[src/rtl/decoder_2to4_seq.sv]
// Registered 2-to-4 decoder fed by a small code FIFO. Each queued index is
// replayed as a one-hot word held for HOLD cycles, followed by one idle cycle.
module decoder_2to4_seq #(
    parameter int HOLD  = 2,
    parameter int DEPTH = 4
) (
    input  logic       clk,
    input  logic       rst_n,
    input  logic [1:0] Y,
    input  logic       valid,
    output logic       ready,
    output logic [3:0] D,
    output logic       D_valid,
    output logic       busy,
    output logic [7:0] count
);

    localparam int AW = $clog2(DEPTH);
    localparam logic [AW:0] FULL_OCC  = (AW+1)'(DEPTH);
    localparam logic [3:0]  HOLD_LOAD = 4'(HOLD - 1);

    typedef enum logic [1:0] {
        IDLE  = 2'd0,
        DRIVE = 2'd1,
        GAP   = 2'd2
    } state_t;

    state_t        state_q;
    logic [1:0]    mem_q [DEPTH];
    logic [AW-1:0] wr_ptr_q;
    logic [AW-1:0] rd_ptr_q;
    logic [AW:0]   occ_q;
    logic [AW:0]   occ_d;
    logic [3:0]    hold_q;
    logic [3:0]    d_q;
    logic          d_valid_q;
    logic [7:0]    count_q;

    logic          full;
    logic          empty;
    logic          push;
    logic          pop;
    logic [1:0]    head;

    assign full  = (occ_q == FULL_OCC);
    assign empty = (occ_q == '0);
    assign ready = !full;
    assign push  = valid && !full;
    // IDLE and GAP both take the next code as soon as one is queued.
    assign pop   = (state_q != DRIVE) && !empty;
    assign head  = mem_q[rd_ptr_q];

    // NOTE: every variable assigned in always_comb gets a default first so no latch is inferred.
    always_comb begin
        occ_d = occ_q;
        case ({push, pop})
            2'b10:   occ_d = occ_q + 1'b1;
            2'b01:   occ_d = occ_q - 1'b1;
            default: occ_d = occ_q;
        endcase
    end

    // NOTE: storage array carries no reset; only pointers and occupancy define its contents.
    always_ff @(posedge clk) begin
        if (push) begin
            mem_q[wr_ptr_q] <= Y;
        end
    end

    // NOTE: sequential state uses non-blocking assignments so all registers update together.
    always_ff @(posedge clk or negedge rst_n) begin
        if (!rst_n) begin
            state_q   <= IDLE;
            wr_ptr_q  <= '0;
            rd_ptr_q  <= '0;
            occ_q     <= '0;
            hold_q    <= '0;
            d_q       <= '0;
            d_valid_q <= 1'b0;
            count_q   <= '0;
        end else begin
            occ_q <= occ_d;
            if (push) begin
                wr_ptr_q <= wr_ptr_q + 1'b1;
            end
            if (pop) begin
                rd_ptr_q <= rd_ptr_q + 1'b1;
            end

            case (state_q)
                IDLE, GAP: begin
                    if (pop) begin
                        d_q       <= 4'b0001 << head;
                        d_valid_q <= 1'b1;
                        hold_q    <= HOLD_LOAD;
                        count_q   <= count_q + 1'b1;
                        state_q   <= DRIVE;
                    end else begin
                        d_q       <= '0;
                        d_valid_q <= 1'b0;
                        state_q   <= IDLE;
                    end
                end
                DRIVE: begin
                    if (hold_q == '0) begin
                        d_q       <= '0;
                        d_valid_q <= 1'b0;
                        state_q   <= GAP;
                    end else begin
                        hold_q <= hold_q - 1'b1;
                    end
                end
                default: begin
                    d_q       <= '0;
                    d_valid_q <= 1'b0;
                    state_q   <= IDLE;
                end
            endcase
        end
    end

    assign D       = d_q;
    assign D_valid = d_valid_q;
    assign count   = count_q;
    assign busy    = (state_q != IDLE) || !empty;

endmodule

[config.mk]
export PLATFORM = asap7
export DESIGN_NAME = decoder_2to4_seq
export DESIGN_NICKNAME = d
export VERILOG_FILES = /design/src/rtl/decoder_2to4_seq.sv
export SDC_FILE = /design/constraint.sdc
export NUM_CORES = 1
export LEC_CHECK = 0
export BUFFER_PORTS_ARGS = -buffer_cell BUFx4_ASAP7_75t_R
export CORE_UTILIZATION = 60
export CORNER = BC
export CTS_CLUSTER_DIAMETER = 20
export CTS_CLUSTER_SIZE = 12
export DETAILED_ROUTE_END_ITERATION = 12
export HOLD_SLACK_MARGIN = 15.0
export PLACE_DENSITY = 0.84
export SYNTH_ARGS = -nofsm -noshare
export SYNTH_HDL_FRONTEND = slang
export SYNTH_SLANG_ARGS = --single-unit
[constraint.sdc]
# times in ps, capacitances in fF
create_clock -name clk -period 236 [get_ports clk]
set_clock_uncertainty 5 [all_clocks]
set_input_delay 23.6 -clock clk [delete_from_list [all_inputs] [get_ports clk]]
set_output_delay 23.6 -clock clk [all_outputs]
set_load 1 [all_outputs]
==> metrics, run 1 <==
outcome=finished, final reports clean; Max Clk Rate=4860 MHz; P_leak=14.9 nW; max cap viols=0; Chip Height=8.37 um; vias per cell=5.99; ratio of cells with drive above 1 in the final layout=29.2%; clk buf depth=2; fillcell total=206; layout net count=220; WL final=384 um; # resized after CTS=0; Core Util, Final=74.4%; Iteration-0 DRC Markers=16; mapped cell area=24.3 sq um; CP max FO=9; Max stage delay on crit path=69 ps; largest net degree at the start of global routing=26; total clock sinks=33; Reg2Reg Setup Slack=41 ps; vias in the first global route=1514; Slowest cell on crit path=DFFASRHQNx1; 1st-pass router iterations=2; Routed wire per std cell=1.47 um; gr usage total=7.60%; CORE AREA=39.2 sq um; Slew headroom=74.0%; Max IR drop VDD=11.1 mV; YS warnings=1; reg2reg path depth=4; routability cong.=0.490; Initial Utilization=62.1%; Distinct cells, synth=30; Crit Path Class=reg -> out; Worst setup startpoint=occ_q[2]; final antenna-violating net count=0; Die W=8.37 um; global route overflow=0; # diodes=0; Arrival @ worst endpoint=177 ps; Finished Layout Cells=262; CP cell instances=AND3x2, AND3x1, INVx1, BUFx4; post-DP HPWL=307 um; crit share post-route=87.2%; Top Ports=20; die area=70.1 sq um; final critical-path required period=206 ps; CP Launch Type=register; Final Max Tran Viols=0; FP Rows=23; Finish-stage setup viols=0; Area Growth Syn to Fin=19.8%; Slew @ Worst Pin=83.1 ps; CTS clk-pin slew, worst paths=23 ps; RR Startpoint=occ_q[2]; worst min path class=in -> async; Clock Latency Late Sink=38 ps; # H-tree levels=2; Inst Count DP=250; Root Driver=BUFx2; CTS tree=built; Final Hold Vio Count=0; RSZ-0062 raised after global routing=false; critical path endpoint category=output port; RR Endpoint=count[3]; DRC violations left=0; post-synthesis sequential area ratio=48.5%; FF+latch count, synth=33; vias=1570; first-pass GRT wire length=658 um; Buffers on Ports=19; TNS Setup=0 ps; cells after synthesis=168; WP data required=207 ps; Cell Pwr Density=40300 nW/um^2; Num CTS Buffers=5; syn avg cell area=0.145 sq um
## cell families (layout without fill, tap and decap cells)
group / after synthesis / after routing / synth area share [%]
other: 1 / 25 / 0.180
and+or+nand+nor: 49 / 49 / 19.0
AOI/OAI and AO/OA: 35 / 35 / 15.3
xor gates and xnor gates: 13 / 13 / 8.68
buffers and inverters: 37 / 61 / 8.32
DFF: 33 / 33 / 48.5
## through the flow
stage | power [W] | hold slack [ps] | setup slack, ps | cell area (sq um)
after floorplan | 0.000941 | 1.70 | 68.9 | 25.4
after global placement | 0.00101 | 27.7 | 50.3 | 28.0
after detailed placement | 0.00102 | 27.5 | 46.6 | 28.0
after CTS | 0.00118 | 17.7 | 31.1 | 29.2
after global routing | 0.00121 | 16.3 | 25.0 | 29.2
final | 0.00118 | 14.4 | 30.2 | 29.2
## sequential cells by signal, summed over array words and instances, names as in the netlist
register and flops:
D 4, occ_q 3, mem_q 8, hold_q 4
count 8, rd_ptr_q 2, wr_ptr_q 2, state_q 1
D_valid 1
## layout make-up
class                   instances  area [sq um]  share of cell area [%]
clock buffers                   8         0.904                    3.10
repair buffers                 23          2.23                    7.65
tie cells                      25          1.09                    3.75
inverters                      30          1.33                    4.55
well taps                      46          1.34                    4.60
flip-flops and latches         33          11.8                    40.5
multi-input cells              97          10.5                    35.9
## cells in the final DEF, fill, tap and decap left out
cell type	count
AND4x1	6
AND3x1	6
DFFHQNx1	8
OAI22x1	2
BUFx2	10
XNOR2x2	11
NAND2x1	11
OR4x1	5
OR2x4	1
OR5x1	1
INVx1	29
BUFx12	2
OR4x2	1
AOI211x1	1
OA211x2	7
XNOR2x1	2
OR3x1	6
OR3x2	1
AO21x1	14
AOI21x1	4
TIEHIx1	25
DFFASRHQNx1	25
NOR2x1	5
AND3x2	1
OAI21x1	2
INVx2	1
NAND3x1	1
BUFx4	19
AND2x2	4
OA21x2	5
## cell usage after synthesis
master       number  area [sq um]
AOI211x1          1         0.175
DFFASRHQNx1      25          9.48
OR4x2             1         0.117
INVx2             1        0.0583
BUFx2             4         0.292
OAI22x1           2         0.292
BUFx6f            2         0.292
BUFx4f            1         0.117
OR5x1             1         0.117
OR2x4             1         0.117
OAI21x1           2         0.233
AND4x1            6         0.612
XNOR2x2          11          1.76
NAND3x1           1         0.160
NAND2x1          11         0.962
AOI21x1           4         0.467
OA21x2            5         0.510
OR4x1             5         0.510
AND2x2            4         0.350
XNOR2x1           2         0.350
TIEHIx1           1        0.0437
AO21x1           14          1.22
AND3x2            1         0.102
INVx1            29          1.27
DFFHQNx1          8          2.33
OR3x2             1         0.102
AND3x1            6         0.525
OA211x2           7         0.816
NOR2x1            5         0.437
OR3x1             6         0.525
## per-layer routing
| metal | part of all wire [%] | wire length (um) | GRT usage, % |
|---|---|---|---|
| M2 | 33 | 127 | 14.9 |
| M3 | 54 | 209 | 16.8 |
| M4 | 8.6 | 33 | 2.30 |
| M5 | 3.4 | 13 | 2.92 |
| M6 | 0 | 0 | 0 |
| M7 | 0 | 0 | 0 |
## how the worst max path moves through the flow
| stage | endpoint | cells after the start |
|---|---|---|
| 2_1_floorplan | count[7] | 4 |
| 3_3_place_gp | count[3] | 4 |
| 5_1_grt | busy | 4 |
| 6_report | busy | 4 |
| 4_1_cts | busy | 4 |
| 3_5_place_dp | count[3] | 4 |
## critical path, delay by kind of cell, from the launching register on
kind / cells / cell delay (ps)
flip-flops: 1 / 69
AND/OR/NAND/NOR: 2 / 46
buffers and inverters: 2 / 24
## timing repair
item                                   CTS  global route
hold buffers                             4             0
endpoints found under the hold margin   31             0
setup buffers                            0             0
## power breakdown
part	internal [W]	leakage (nW)	switching, W	total, W
sequential	0.000340	4.03	0.000125	0.000465
combinational	0.000310	10.2	0.000240	0.000550
clock	0.0000908	0.718	0.0000702	0.000161
No activity file was read; power rests on OpenSTA's default activity.
==> inputs of run 2 (changes only) <==
--- a/config.mk
+++ b/config.mk
@@ -5,6 +5,7 @@
 export SDC_FILE = /design/constraint.sdc
 export NUM_CORES = 1
 export LEC_CHECK = 0
+export ABC_AREA = 1
 export BUFFER_PORTS_ARGS = -buffer_cell BUFx4_ASAP7_75t_R
 export CORE_UTILIZATION = 60
 export CORNER = BC
@@ -12,7 +13,8 @@
 export CTS_CLUSTER_SIZE = 12
 export DETAILED_ROUTE_END_ITERATION = 12
 export HOLD_SLACK_MARGIN = 15.0
-export PLACE_DENSITY = 0.84
+export PLACE_DENSITY = 0.83
+export SETUP_SLACK_MARGIN = 10.0
 export SYNTH_ARGS = -nofsm -noshare
 export SYNTH_HDL_FRONTEND = slang
 export SYNTH_SLANG_ARGS = --single-unit
==> metrics, run 2 <==
cell area after layout=31.7 sq um (+8.6%); CP cell instances=NAND2x2, OAI21x1, NAND2x2, NAND2x2, XNOR2x2; combinational family with the most area after synthesis=simple AND/OR/NAND/NOR gates; CTS clk-pin slew, worst paths=23 ps (about the same); Clock Latency Late Sink=37 ps (about the same); combinational power share=55.0% (+8.3 points); max cap viols=0 (unchanged); # resized after CTS=0 (unchanged); Final Hold Vio Count=0 (unchanged); TNS Setup=0 ps (unchanged); hold slack=15.9 ps (+1.48 ps); FF+latch count, synth=33 (unchanged); CTS tree=built; YS warnings=1 (unchanged); simple-gate share of the synthesized area=25.1% (+6.1 points); Crit Path Class=reg -> reg; Buffers on Ports=19 (unchanged); CP max FO=7 (-2); Max stage delay on crit path=59 ps (-10 ps); Top Ports=20 (unchanged); Compound-Gate Fraction of Synth Area=17.6% (+2.3 points); CORE AREA=42.3 sq um (+7.9%); DRC violations left=0 (unchanged); synth top area cells=DFFASRHQNx1, DFFHQNx1, NOR2x1; mapped cell area=26.2 sq um (+7.6%); Reg2Reg Setup Slack=40 ps (about the same); Slew @ Worst Pin=83.7 ps (+0.602 ps); Critical Path Sink=occ_q[0]; DP Area=30.4 sq um (+8.8%); XOR/XNOR Fraction of Synth Area=5.51% (-3.2 points); P_leak=15.7 nW (+5.2%); Tot Pwr=0.00130 W (+11%); Finish-stage setup viols=0 (unchanged); outcome=finished, final reports clean; area of the multi-input gates=12.6 sq um (+21%); largest net degree at the start of global routing=26 (unchanged); routability cong.=0.505 (+3.0%); final antenna-violating net count=0 (unchanged); clk buf depth=2 (unchanged); Sw Pwr=0.000567 W (+30%); most frequent cells in the layout=INVx1, DFFASRHQNx1, TIEHIx1, NOR2x1; post-synthesis sequential area ratio=45.1% (-3.4 points); CP Launch Type=register; WL final=419 um (+9.1%); Die W=8.61 um (+2.8%); Commonest cells post-synth=INVx1, DFFASRHQNx1, NOR2x1, NAND2x1, OAI21x1; most used cell, CP=NAND2x2; Root Driver=BUFx2; syn avg cell area=0.142 sq um (-2.3%); commonest non-fill, non-tap cell in the layout=INVx1; Max Clk Rate=5090 MHz (+4.8%); die area=74.1 sq um (+5.8%); total clock sinks=33 (unchanged); critical path depth=5 (+1); final critical-path required period=196 ps (-9.43 ps); Top Family by Delay on Critical Path=simple AND/OR/NAND/NOR gates; RSZ-0062 raised after global routing=false; Cell Pwr Density=41200 nW/um^2 (+2.1%); Max IR drop VDD=7.31 mV (-34%); critical path endpoint category=register; area leader, netlist=DFFASRHQNx1; most common cell in the synthesized netlist=INVx1; Int Pwr=0.000737 W (-0.57%); fillcell total=218 (+5.8%); Worst Path Buf+Inv=0 (-2); Distinct cells, synth=26 (-13%); vias per cell=5.80 (-3.2%); layout net count=244 (+11%); Flop pwr share=33.6% (-6.0 points); Most used DFF post-synth=DFFASRHQNx1; FP Rows=24 (+4.3%); reg2reg path depth=5 (+1); clock group share of total power=11.4% (-2.3 points); WP data required=257 ps (+49 ps); Area Growth Syn to Fin=21.0%; switching part of the total=43.5% (+6.5 points); worst min path class=in -> async; RR Startpoint=occ_q[0]; post-DP HPWL=330 um (+7.4%); crit share post-route=83.2% (-4.0 points); FF+latch area=11.8 sq um (unchanged); Core Util, Final=74.9% (+0.50 points); FFs w/ async S/R, synth=75.8% (unchanged); Iteration-0 DRC Markers=18 (+2); 1st-pass router iterations=3 (+1); first-pass GRT wire length=737 um (+12%); Slowest cell on crit path=DFFASRHQNx1; vias=1671 (+6.4%); Initial Utilization=61.9% (-0.18 points); Synth top area share=36.2% (-2.8 points); Worst setup startpoint=occ_q[0]; ratio of cells with drive above 1 in the final layout=29.6% (+0.42 points); synthesized-area fraction occupied by adder cells=0% (unchanged); Num CTS Buffers=5 (unchanged); Final Max Tran Viols=0 (unchanged); gr usage total=7.62% (+0.022 points); Slew headroom=73.9% (-0.19 points); # diodes=0 (unchanged); # H-tree levels=2 (unchanged); RR Endpoint=occ_q[0]; vias in the first global route=1675 (+11%); Routed wire per std cell=1.45 um (-0.74%); cells after synthesis=185 (+10%); Arrival @ worst endpoint=217 ps (+40 ps); global route overflow=0 (unchanged); Chip Height=8.61 um (+2.8%)
run 2: cell type report:
cell class                 instances  share of cell area [%]
multi-input combinational        114                    39.8
clock buffer                       8                    2.62
inverter                          35                    4.92
timing repair buffer              25                    7.50
tie                               25                    3.45
tap                               48                    4.42
sequential                        33                    37.3
run 2: kinds of logic after synthesis:
family / count (synthesis)
AOI/OAI and AO/OA: 41
xor gates and xnor gates: 9
buffers and inverters: 37
DFF: 33
other: 1
and+or+nand+nor: 64
run 2: repair_timing:
item,CTS,global route
hold buffers,6,0
endpoints found under the hold margin,30,0
setup buffers,0,0
run 2: worst min-delay path by stage:
stage | endpoint | slack [ps] | cells past startpoint
finish | count[3] | 16 | 3
global route | count[3] | 16 | 3
CTS | count[5] | 18 | 3
detailed placement | count[3] | 27 | 1
global placement | count[2] | 27 | 1
floorplan | D[0] | 2 | 0
run 2: stage by stage:
| step | worst slack (ps) | instances |
|---|---|---|
| 6_report | 39.6 | 288 |
| 5_1_grt | 33.6 | 288 |
| 4_1_cts | 39.1 | 288 |
| 3_5_place_dp | 41.8 | 274 |
| 3_3_place_gp | 45.3 | 274 |
| 2_1_floorplan | 51.5 | 209 |
run 2: layer usage:
metal  vias to the layer above  wire [um]  GRT usage (%)
M4                          19         27           2.52
M5                           0          9           2.13
M1                         655          -              -
M7                           -          0              0
M3                          77        234           17.2
M6                           0          0              0
M2                         920        147           14.9
run 2: worst reg2reg max path, stage delays in order (launching register included):
cell	delay, ps
DFFASRHQNx1	59
NAND2x2	24
OAI21x1	33
NAND2x2	32
NAND2x2	11
XNOR2x2	21
run 2: power groups by stage:
| stage | Clock [W] | Sequential (W) | Combinational [W] |
|---|---|---|---|
| final | 0.000149 | 0.000438 | 0.000718 |
| after detailed placement | 0 | 0.000445 | 0.000713 |
| after global routing | 0.000155 | 0.000444 | 0.000752 |
| after floorplan | 0 | 0.000420 | 0.000620 |
| after global placement | 0 | 0.000441 | 0.000697 |
| after CTS | 0.000150 | 0.000437 | 0.000720 |
==> inputs of run 3 (changes only) <==
--- a/config.mk
+++ b/config.mk
@@ -5,15 +5,15 @@
 export SDC_FILE = /design/constraint.sdc
 export NUM_CORES = 1
 export LEC_CHECK = 0
-export ABC_AREA = 1
+export ABC_AREA = 0
 export BUFFER_PORTS_ARGS = -buffer_cell BUFx4_ASAP7_75t_R
-export CORE_UTILIZATION = 60
+export CORE_UTILIZATION = 52
 export CORNER = BC
 export CTS_CLUSTER_DIAMETER = 20
 export CTS_CLUSTER_SIZE = 12
 export DETAILED_ROUTE_END_ITERATION = 12
 export HOLD_SLACK_MARGIN = 15.0
-export PLACE_DENSITY = 0.83
+export PLACE_DENSITY = 0.77
 export SETUP_SLACK_MARGIN = 10.0
 export SYNTH_ARGS = -nofsm -noshare
 export SYNTH_HDL_FRONTEND = slang
==> constraint.sdc (replaced) <==
# times in ps, capacitances in fF
create_clock -name clk -period 170 [get_ports clk]
set_clock_uncertainty 5 [all_clocks]
set_input_delay 17 -clock clk [delete_from_list [all_inputs] [get_ports clk]]
set_output_delay 17 -clock clk [all_outputs]
set_load 1 [all_outputs]
==> metrics, run 3 (same netlist as run 1, synthesis figures left out) <==
fillcell total=224 (+2.8%); Max stage delay on crit path=49 ps (-9 ps); RR Startpoint=occ_q[1]; reg2reg path depth=6 (+1); 1st-pass router iterations=4 (+1); clk buf depth=2 (unchanged); Tot Pwr=0.00179 W (+37%); Area Growth Syn to Fin=32.0%; layout net count=249 (+2.0%); DRC violations left=0 (unchanged); crit share post-route=103% (+19 points); Iteration-0 DRC Markers=35 (+17); vias per cell=5.82 (+0.37%); most used cell, CP=BUFx3; gr usage total=7.45% (-0.17 points); Final Hold Vio Count=0 (unchanged); Arrival @ worst endpoint=200 ps (-18 ps); outcome=complete, but fails checks; Inst Count DP=267 (-2.6%); largest net degree at the start of global routing=26 (unchanged); FP Rows=25 (+4.2%); CORE AREA=45.9 sq um (+8.5%); Num CTS Buffers=5 (unchanged); commonest non-fill, non-tap cell in the layout=INVx1; TNS Setup=-35.6 ps (-35.6 ps); most frequent cells in the layout=INVx1, DFFASRHQNx1, TIEHIx1, BUFx3, BUFx4; Finished Layout Cells=295 (+2.4%); worst min path class=in -> async; die area=78.2 sq um (+5.5%); Slew headroom=75.6% (+1.8 points); first-pass GRT wire length=734 um (-0.41%); failing checks=negative setup slack; total clock sinks=33 (unchanged); Max IR drop VDD=11.3 mV (+54%); Buffers on Ports=19 (unchanged); RSZ-0062 raised after global routing=true; vias=1718 (+2.8%); max cap viols=0 (unchanged); RR Endpoint=mem_q[2][0]; # diodes=0 (unchanged); Top Ports=20 (unchanged); CP max FO=6 (-1); Die W=8.84 um (+2.7%); Reg2Reg Setup Slack=-4 ps (-44 ps); critical path endpoint category=register; Cell Pwr Density=55600 nW/um^2 (+35%); final critical-path required period=174 ps (-22.0 ps); WL final=426 um (+1.7%); Finish-stage setup viols=13 (+13); Root Driver=BUFx2; Final Max Tran Viols=0 (unchanged); CTS clk-pin slew, worst paths=23 ps (about the same); post-DP HPWL=320 um (-2.9%); vias in the first global route=1678 (+0.18%); Slowest cell on crit path=DFFASRHQNx1; Crit Path Class=reg -> reg; Max Clk Rate=5730 MHz (+13%); global route overflow=0 (unchanged); Initial Utilization=53.0% (-8.9 points); routability cong.=0.545 (+7.9%); setup slack at placement=0.752 ps (-41.0 ps); CP cell instances=BUFx3, NAND2x1, BUFx3, OA21x2, AND4x1, AO21x1; WP data required=195 ps (-62 ps); Clock Latency Late Sink=38 ps (about the same); Routed wire per std cell=1.44 um (-0.74%); final antenna-violating net count=0 (unchanged); Slew @ Worst Pin=78.0 ps (-5.64 ps); CP Launch Type=register; CTS tree=built; Chip Height=8.84 um (+2.7%); ratio of cells with drive above 1 in the final layout=40.0% (+10 points); P_leak=17.6 nW (+12%); post-route worst setup slack=-4.38 ps (-44.0 ps); # H-tree levels=2 (unchanged)
## run 3: worst max-delay path: cells and delay by family (launching register included)
family / cells / cell delay, ps
simple gates: 2 / 38
flops: 1 / 49
buf+inv: 2 / 38
compound gates: 2 / 36
## run 3: layer usage
metal  up-vias  global-route usage, %  wire [um]
M1         676                      -          -
M2         929                   15.4        149
M3          93                   15.4        221
M4          20                   2.56         38
M5           0                   2.79         16
M6           0                      0          0
M7           -                      0          0
## run 3: timing repair
action                     4_1_cts  5_1_grt
resized for setup                5        6
hold buffers                     8        0
hold endpoints to repair        35        0
pin swaps                        9        9
setup buffers                    8        4
setup endpoints to repair       23       29
## run 3: per-stage QoR
step	area [sq um]	hold slack [ps]	utilization [%]
2_1_floorplan	25.4	-4.90	-
3_3_place_gp	29.2	20.8	63.7
3_5_place_dp	29.2	21.0	63.7
4_1_cts	31.4	22.7	68.4
5_1_grt	32.1	22.8	70.0
6_report	32.1	23.2	70.0
## run 3: worst max-delay path by stage
stage / slack [ps] / to / depth (start not counted) / startpoint
2_1_floorplan: 3 / count[7] / 4 / count[1]
3_3_place_gp: 4 / count[7] / 4 / occ_q[0]
3_5_place_dp: 0.8 / count[7] / 4 / occ_q[0]
4_1_cts: -5 / busy / 4 / occ_q[0]
5_1_grt: -10 / ready / 4 / occ_q[1]
6_report: -4 / mem_q[2][0] / 6 / occ_q[1]
## run 3: power breakdown
group	leakage, nW	internal [W]	switching [W]	total, W
sequential	4.03	0.000472	0.0000886	0.000561
combinational	13.1	0.000577	0.000476	0.00105
clock	0.440	0.0000709	0.000101	0.000172
total	17.6	0.00112	0.000665	0.00179
## run 3: cell type report
cell class / instances / area, sq um / share of cell area [%]
flip-flops and latches: 33 / 11.8 / 36.8
multi-input cells: 97 / 10.9 / 33.9
repair buffers: 52 / 4.86 / 15.1
well taps: 50 / 1.46 / 4.54
inverters: 30 / 1.34 / 4.17
tie cells: 25 / 1.09 / 3.40
clock buffers: 7 / 0.598 / 1.86
clock inverters: 1 / 0.0729 / 0.227
